--- src/rtl/pc.sv ---
// Program counter for the Nibbler CPU core: holds, increments or loads a jump target each clock.
// Define PC_PHASE_EN to add the fetch/execute phase flag output.
module pc #(
    parameter int unsigned    AW       = 12,
    parameter logic [AW-1:0]  RST_ADDR = '0
) (
    input  logic          clk,
    input  logic          Rst,
    input  logic [AW-1:0] newaddr,
    input  logic          loadPC,
    input  logic          incPC,
`ifdef PC_PHASE_EN
    output logic          phase,
`endif
    output logic [AW-1:0] addr
);

    logic [AW-1:0] r_addr;
    logic [AW-1:0] w_addr_next;

    // Load wins over increment; the add wraps naturally at AW bits.
    always_comb begin
        w_addr_next = r_addr;
        if (loadPC) begin
            w_addr_next = newaddr;
        end else if (incPC) begin
            w_addr_next = r_addr + AW'(1);
        end
    end

    always_ff @(posedge clk or negedge Rst) begin
        if (!Rst) begin
            r_addr <= RST_ADDR;
        end else begin
            r_addr <= w_addr_next;
        end
    end

    assign addr = r_addr;

`ifdef PC_PHASE_EN
    logic r_phase;

    always_ff @(posedge clk or negedge Rst) begin
        if (!Rst) begin
            r_phase <= 1'b0;
        end else begin
            r_phase <= ~r_phase;
        end
    end

    assign phase = r_phase;
`endif

endmodule

--- config.mk ---
export PLATFORM = ihp-sg13g2
export DESIGN_NAME = pc
export DESIGN_NICKNAME = d
export VERILOG_FILES = /design/src/rtl/pc.sv
export SDC_FILE = /design/constraint.sdc
export NUM_CORES = 1
export LEC_CHECK = 0
export ABC_AREA = 0
export BUFFER_PORTS_ARGS = -buffer_cell sg13g2_buf_4
export CORE_AREA = 22 22 85 88
export DETAILED_ROUTE_END_ITERATION = 7
export DIE_AREA = 0 0 107 110
export GPL_TIMING_DRIVEN = 1
export HOLD_SLACK_MARGIN = 0.12
export PLACE_DENSITY = 0.49
export SKIP_CTS_REPAIR_TIMING = 1
export SLEW_MARGIN = 20
export SYNTH_ARGS = -nofsm -noshare
export SYNTH_HDL_FRONTEND = slang
export SYNTH_SLANG_ARGS = --single-unit
--- constraint.sdc ---
create_clock -name clk -period 2.22 [get_ports clk]
set_input_delay 0.333 -clock clk [delete_from_list [all_inputs] [get_ports clk]]
set_output_delay 0.333 -clock clk [all_outputs]
set_load 0.005 [all_outputs]
==> metrics.cfg, run 1 <==
[outcome]
status = finished, final reports clean

[pwr]
peakVddDrop_mv = 1.747
swShare_pct = 18.08
p_leak_nw = 159.3
p_switching_uw = 85.71
intPower_uw = 388.2
fin_total_pwr_uw = 474.1
pwr-share-clk_pct = 14.6
pwr-share-seq_pct = 69.1
power_frac_comb_pct = 16.3
powerDensity_nw_per_um2 = 297.2

[die]
chipHeight_um = 110
tapCellCount = 0
die_area_um2 = 11770
ios = 28
rows = 17
initial_core_util_pct = 28.92
core_area_um2 = 4041
die_width_um = 107

[synth]
yosysMostFrequentCell = nand2_1
synth_cells = 69
syn_area_um2 = 1168
ys_seq_area_share_pct = 50.31
ys.warnings.count = 1
synth_common_cells = nand2_1 (15), dfrbpq_1 (12), o21ai_1 (11), xnor2_1 (9), nand3_1 (4)
synth_top_area_share_pct = 50.31
yosys.area.top_type = dfrbpq_1
synth.net_count = 85
ys_top_cells_by_area = dfrbpq_1 (50%), xnor2_1 (11%), nand2_1 (9.3%)
synth_area_per_cell_um2 = 16.93
yosys_register_bits = 12
synth_ff_type = dfrbpq_1
synth.distinct_cells = 14

[timing]
setup_violations = 0
setup-tns-final_ns = 0
fmax_mhz = 919.0
max_slew_margin_pct = 90.49
clock_skew_ns = 0.006749
tightest_slew_ns = 0.2385
finalHoldViolCount = 0
period_share_pct = 49.01
maxSlewViolCount = 0
drv_fanout = 0
period_needed_ns = 1.088
fin_ws_ns = 1.132
rsz0062_at_grt = false

[global_routing]
grt_max_degree = 9
grt_antenna_before_repair = 0
grt_pass1_vias = 559
track_usage_pct = 3.028
grt_pass1_wl_um = 3758
grt_remaining_overflow = 0

[setup_path]
rr_startpoint = addr[1]
crit_fanout = 8
rrSetupSlack_ns = 1.13
arrival_ns = 1.15
path_depth = 5
r2r_end = addr[10]
crit_path_end = addr[10]
end_kind = flop
crit_start = addr[1]
slowest_delay_ns = 0.23
ff2ff_path_depth = 5
path_buf_inv = 1
crit_slowest_cell = dfrbpq_1
critical_path_required_ns = 2.28
cp_top_family = simple AND/OR/NAND/NOR gates
path_cells = nand4_1 -> buf_1 -> nor4_2 -> xor2_1 -> mux2_1
cp-start-kind = flop
path_class = flop to flop

[finish]
nFillCells = 272
stdcell_count = 101
largest_register_ffs = 12
fin_nets = 119
antennaDiodeCount = 0
fin_area_um2 = 1595
syn2layout_area_growth_pct = 36.49
drive_above_1_share_pct = 31.68

[cts]
clk_latency_ns = 0.17
clk_path_buf_depth = 2
path_clk_slew_ns = 0.07
numCtsBuffers = 3
cts-root-buf = buf_2
numClockSinks = 12
cts_tree = done
cts.htree.levels = 1

[min_path]
hp-class = primary input to flop

[route]
drt_wl_total_um = 2453
wl_per_cell_um = 24.29
drtIter0Drc = 14
drc = 0
dr.pass1.iters = 2
vias = 516
antenna_left = 0
viasPerCell = 5.109

[placed_design]
dpl_cell_area_um2 = 1568
dp.cells = 98
gp_congestion = 0.5066
io_buffers = 27
place_ws_ns = 0.9456
dp_hpwl_um = 2103

[flow_run]
cap_violations = 0

## power groups by stage
stage	Clock [mW]	Combinational (mW)	Sequential (mW)
6_report	0.0692	0.0772	0.328
4_1_cts	0.0735	0.0797	0.328
5_1_grt	0.0790	0.0856	0.330
3_5_place_dp	0	0.0794	0.334
2_1_floorplan	0	0.0292	0.330
3_3_place_gp	0	0.0787	0.334
## layout by cell type, fill, tap and decap left out, types with 2 or more instances in the layout
cell	Yosys	layout
buf_4	1	27
nand2_1	15	15
dfrbpq_1	12	12
o21ai_1	11	11
xnor2_1	9	9
buf_1	2	5
nand3_1	4	4
xor2_1	3	3
nor3_1	3	3
nor2_1	3	3
buf_2	0	3
nor4_2	2	2
inv_1	2	2
## area by class of cell
cell class	instances	area [um2]	share of cell area, %
multi-input cells	52	540.7	33.90
repair buffers	32	428.2	26.85
flip-flops and latches	12	587.9	36.86
inverters	2	10.89	0.6826
clock buffers	3	27.22	1.706
## per-layer routing
metal	vias up	GRT usage, %	wire length (um)
Metal1	305	-	-
Metal2	207	7.435	1293
Metal3	4	4.936	1140
Metal4	0	0	20
Metal5	-	0	0
## through the flow
step	utilization [%]	hold slack, ns
final	39.47	0.3176
after global placement	38.80	0.3425
after detailed placement	38.80	0.3477
after floorplan	-	0.3308
after CTS	39.47	0.3134
after global routing	39.47	0.3113
## worst reg2reg max path: cells and delay by family (launching register included)
kind	cells	stage delay [ns]
muxes	1	0.10
DFF	1	0.23
buffers and inverters	1	0.18
and+or+nand+nor	2	0.33
xor gates and xnor gates	1	0.13
## worst min path at each step
stage,start,to,slack (ns),depth (start not counted)
detailed placement,addr[11],addr[11],0.35,2
floorplan,addr[11],addr[11],0.33,2
finish,newaddr[2],addr[2],0.32,3
global route,newaddr[2],addr[2],0.31,3
CTS,newaddr[5],addr[5],0.31,3
global placement,addr[11],addr[11],0.34,2
## logic make-up after synthesis
logic type	count (synthesis)	synth area share [%]
AND/OR/NAND/NOR	28	21.27
flip-flops	12	50.31
buffers and inverters	5	3.416
AO/OA/AOI/OAI	11	8.540
multiplexers	1	1.553
XOR/XNOR	12	14.91
(Power assumes the default switching activity.)
==> inputs of run 2 (changes only) <==
clock period = 1.1 ns   (was 2.22 ns; I/O delays follow)
==> run 2 against run 1 <==
Setup slack worse by 1.0 ns. Sequential share of layout area down 0.18 points. Largest power group unchanged. Total power up 100%. Highest routed layer is now Metal3. Non-clock buffer count up 1. Largest cell class unchanged. Hold slack worse by 0.17 ns.
==> metrics.cfg, run 2 (synthesis gave the netlist of run 1 again) <==
[outcome]
status = finished, final reports clean

[cts]
cts_tree = done
clk_path_buf_depth = 2  ; unchanged
numClockSinks = 12  ; unchanged
clk_latency_ns = 0.17  ; about the same
path_clk_slew_ns = 0.07  ; about the same
cts.htree.levels = 1  ; unchanged
cts-root-buf = buf_2
numCtsBuffers = 3  ; unchanged

[global_routing]
track_usage_pct = 3.190  ; +0.16 points
grt_pass1_vias = 570  ; +2.0%
grt_remaining_overflow = 0  ; unchanged
grt_use_metal3_pct = 4.904  ; -0.032 points
use_metal2_pct = 8.211  ; +0.78 points
grt_pass1_wl_um = 3960  ; +5.4%
grt_max_degree = 9  ; unchanged
grt-busiest-layer = Metal2
use_metal4_pct = 0  ; unchanged
grt_antenna_before_repair = 0  ; unchanged

[die]
initial_core_util_pct = 28.92  ; unchanged
die_width_um = 107  ; unchanged
ios = 28  ; unchanged
die_area_um2 = 11770  ; unchanged
tapCellCount = 0  ; unchanged
core_area_um2 = 4041  ; unchanged
rows = 17  ; unchanged
chipHeight_um = 110  ; unchanged

[route]
drtIter0Drc = 12  ; -2
wl_per_cell_um = 24.54  ; +1.0%
antenna_left = 0  ; unchanged
drt_wl_total_um = 2503  ; +2.0%
drc = 0  ; unchanged
vias = 526  ; +1.9%
dr.pass1.iters = 2  ; unchanged
viasPerCell = 5.157  ; +0.94%

[placed_design]
gp_congestion = 0.5088  ; +0.43%
io_buffers = 27  ; unchanged
dpl_cell_area_um2 = 1577  ; +0.58%
dp_hpwl_um = 2109  ; +0.30%

[flow_run]
cap_violations = 0  ; unchanged

[finish]
final_common_cell = buf_4
largest_register_ffs = 12  ; unchanged
fin_nets = 120  ; +0.84%
fin_area_um2 = 1608  ; +0.80%
syn2layout_area_growth_pct = 37.58
drive_above_1_share_pct = 34.31  ; +2.6 points
antennaDiodeCount = 0  ; unchanged
postLayoutCoreUtil_pct = 39.78  ; +0.31 points
nFillCells = 269  ; -1.1%
layout_common_cells = buf_4 (27), nand2_1 (15), o21ai_1 (11), dfrbpq_1 (11), xnor2_1 (9)

[min_path]
hp-class = primary input to flop

[timing]
rsz0062_at_grt = false
tightest_slew_ns = 0.1887  ; -0.04984 ns
setup_violations = 0  ; unchanged
period_share_pct = 90.71  ; +42 points
max_slew_margin_pct = 92.47  ; +2.0 points
period_needed_ns = 0.9978  ; -0.09031 ns
maxSlewViolCount = 0  ; unchanged
fmax_mhz = 1002  ; +9.1%
finalHoldViolCount = 0  ; unchanged
setup-tns-final_ns = 0  ; unchanged
drv_fanout = 0  ; unchanged
clock_skew_ns = 0.006075  ; -0.0006743 ns

[pwr]
peakVddDrop_mv = 2.382  ; +36%
p_leak_nw = 159.6  ; +0.19%
powerDensity_nw_per_um2 = 598.3  ; +100%
fin_total_pwr_uw = 961.8  ; +100%

[setup_path]
cp-start-kind = flop
end_kind = flop
path_class = flop to flop
critical_path_required_ns = 1.16  ; -1.12 ns
arrival_ns = 1.06  ; -0.09 ns
rrSetupSlack_ns = 0.10  ; -1.03 ns
crit_fanout = 7  ; -1

==> run 2: changes by cell type in the layout (fill, tap and decap cells not counted) <==
cell / previous run / this run
dfrbpq_1: 12 / 11
dfrbpq_2: 0 / 1
buf_2: 3 / 5
buf_1: 5 / 4
==> run 2: metrics by stage <==
step                instances  hold slack, ns  worst slack [ns]
floorplan                  69          0.2606            0.1878
global placement           99          0.3296           0.08877
detailed placement         99          0.3305           0.06690
CTS                       102          0.1452           0.05155
global route              102          0.1450          0.006766
finish                    102          0.1521            0.1022
==> run 2: worst paths after layout <==
check | startpoint | endpoint | cells past startpoint
max in group asynchronous | Rst | addr[6] | 2
min in group asynchronous | Rst | addr[3] | 1
max | addr[0] | addr[10] | 5
max reg2reg | addr[0] | addr[10] | 5
min reg2reg | addr[11] | addr[11] | 2
min | newaddr[3] | addr[3] | 3
==> run 2: report_power, final <==
group | internal [mW] | switching [mW]
sequential | 0.632 | 0.0325
combinational | 0.0997 | 0.0575
clock | 0.0547 | 0.0857
==> run 2: metal layers <==
metal / routed length (um) / part of all wire (%)
Metal5: 0 / 0
Metal4: 0 / 0
Metal2: 1370 / 55
Metal3: 1133 / 45
==> run 2: layout make-up <==
cell class | count | area [um2] | area share (%)
repair buffers | 33 | 439.1 | 27.31
flip-flops and latches | 12 | 589.7 | 36.68
inverters | 2 | 10.89 | 0.6772
clock buffers | 3 | 27.22 | 1.693
multi-input cells | 52 | 540.7 | 33.63
==> run 2: worst max-delay path, stage by stage, from the launching register on <==
cell	delay, ns
dfrbpq_1	0.24
nand4_1	0.11
buf_2	0.14
nor4_2	0.16
xor2_1	0.14
mux2_1	0.10
==> inputs of run 3 (changes only) <==
==> constraint.sdc (replaced) <==
create_clock -name clk -period 1.1 [get_ports clk]
set_input_delay 0.055 -clock clk [delete_from_list [all_inputs] [get_ports clk]]
set_output_delay 0.055 -clock clk [all_outputs]
set_load 0.005 [all_outputs]
==> run 3 against run 2 <==
Largest cell class is now buffers. Non-clock buffer count rose by 17. Hold slack improved by 0.0086 ns. Routed wire length is 7.2% higher. Sequential power is essentially flat. Die area stayed put. Final cell count grew 17%. Critical endpoint unchanged. Total power up 4.2%.
==> metrics.cfg, run 3 (synthesis gave the netlist of run 1 again) <==
[outcome]
status = finished, final reports clean

[pwr]
peakVddDrop_mv = 5.987  ; +150%
p_leak_nw = 148.4  ; -7.0%
powerDensity_nw_per_um2 = 532.8  ; -11%

[placed_design]
dpl_cell_area_um2 = 1575  ; -0.11%
dp_hpwl_um = 2107  ; -0.12%
gp_congestion = 0.5096  ; +0.16%
io_buffers = 27  ; unchanged

[finish]
nFillCells = 255  ; -5.2%
fin_nets = 137  ; +14%
antennaDiodeCount = 0  ; unchanged
fin_area_um2 = 1882  ; +17%
largest_register_ffs = 12  ; unchanged
layout_common_cells = buf_4 (27), dlygate4sd3_1 (17), nand2_1 (15), dfrbpq_1 (12), o21ai_1 (11)
final_common_cell = buf_4
drive_above_1_share_pct = 27.73  ; -6.6 points
syn2layout_area_growth_pct = 61.02

[route]
drtIter0Drc = 29  ; +17
viasPerCell = 4.840  ; -6.1%
drt_wl_total_um = 2682  ; +7.2%
wl_per_cell_um = 22.54  ; -8.2%
antenna_left = 0  ; unchanged
drc = 0  ; unchanged
vias = 576  ; +9.5%
dr.pass1.iters = 4  ; +2

[timing]
tightest_slew_ns = 0.2447  ; +0.05596 ns
setup-tns-final_ns = 0  ; unchanged
max_slew_margin_pct = 90.24  ; -2.2 points
fmax_mhz = 1009  ; +0.72%
finalHoldViolCount = 0  ; unchanged
period_needed_ns = 0.9907  ; -0.007152 ns
setup_violations = 0  ; unchanged
rsz0062_at_grt = false
clock_skew_ns = 0.003085  ; -0.002990 ns
period_share_pct = 90.06  ; -0.65 points
maxSlewViolCount = 0  ; unchanged
drv_fanout = 0  ; unchanged

[global_routing]
track_usage_pct = 3.352  ; +0.16 points
grt_antenna_before_repair = 0  ; unchanged
grt_pass1_wl_um = 4104  ; +3.6%
grt_max_degree = 9  ; unchanged
grt_pass1_vias = 622  ; +9.1%
grt_remaining_overflow = 0  ; unchanged

[cts]
path_clk_slew_ns = 0.07  ; about the same
cts_tree = done
clk_latency_ns = 0.17  ; about the same
numCtsBuffers = 3  ; unchanged
cts.htree.levels = 1  ; unchanged
numClockSinks = 12  ; unchanged
cts-root-buf = buf_2
clk_path_buf_depth = 2  ; unchanged

[die]
core_area_um2 = 4041  ; unchanged
die_area_um2 = 11770  ; unchanged
ios = 28  ; unchanged
die_width_um = 107  ; unchanged
rows = 17  ; unchanged
initial_core_util_pct = 28.92  ; unchanged
tapCellCount = 0  ; unchanged
chipHeight_um = 110  ; unchanged

[setup_path]
path_cells = nand4_1 -> buf_2 -> nor4_2 -> xor2_1 -> mux2_1
slowest_delay_ns = 0.25  ; about the same
cp-start-kind = flop
crit_fanout = 7  ; unchanged
path_class = flop to flop
ff2ff_path_depth = 5  ; unchanged
end_kind = flop
crit_slowest_cell = dfrbpq_1
critical_path_required_ns = 1.16  ; about the same
arrival_ns = 1.05  ; about the same
rrSetupSlack_ns = 0.11  ; about the same

[min_path]
hold_path_depth = 4  ; +1
hp-class = primary input to flop

[flow_run]
cap_violations = 0  ; unchanged

[run 3: routing by layer]
layer   vias up  wire length, um  GRT usage (%)
Metal1      340                -              -
Metal2      234             1475          8.129
Metal3        2             1171          5.541
Metal4        0               35              0
Metal5        -                0              0
[run 3: power breakdown]
part | switching (mW) | internal [mW]
Clock | 0.0877 | 0.0547
Combinational | 0.0638 | 0.134
Sequential | 0.0320 | 0.630
Total | 0.184 | 0.819
[run 3: worst max-delay path: cells and delay by family (launching register included)]
kind,cells,cell delay (ns)
xor gates and xnor gates,1,0.13
muxes,1,0.10
buffers and inverters,1,0.13
DFF,1,0.25
and+or+nand+nor,2,0.27
[run 3: worst paths after layout]
| check | to | start |
|---|---|---|
| setup / recovery | addr[10] | addr[0] |
| min in group asynchronous | addr[3] | Rst |
| max in group asynchronous | addr[6] | Rst |
| hold / removal | addr[11] | loadPC |
| hold reg to reg | addr[11] | addr[11] |
| setup reg to reg | addr[10] | addr[0] |
[run 3: layout make-up]
class / count / area [um2] / share of cell area, %
inverter: 2 / 10.89 / 0.5786
multi-input combinational: 52 / 540.7 / 28.74
sequential: 12 / 587.9 / 31.24
clock buffer: 3 / 27.22 / 1.446
timing repair buffer: 50 / 714.9 / 37.99
[run 3: stage by stage]
step	worst slack (ns)	power, mW	hold WS [ns]	util, %	instances
after floorplan	0.1878	0.7248	0.1506	-	69
after global placement	0.1185	0.8329	0.2193	38.98	99
after detailed placement	0.09904	0.8346	0.2226	38.98	99
after CTS	0.07316	0.9752	0.03204	39.65	102
after global routing	0.01873	1.050	0.1654	46.56	119
final	0.1093	1.003	0.1607	46.56	119
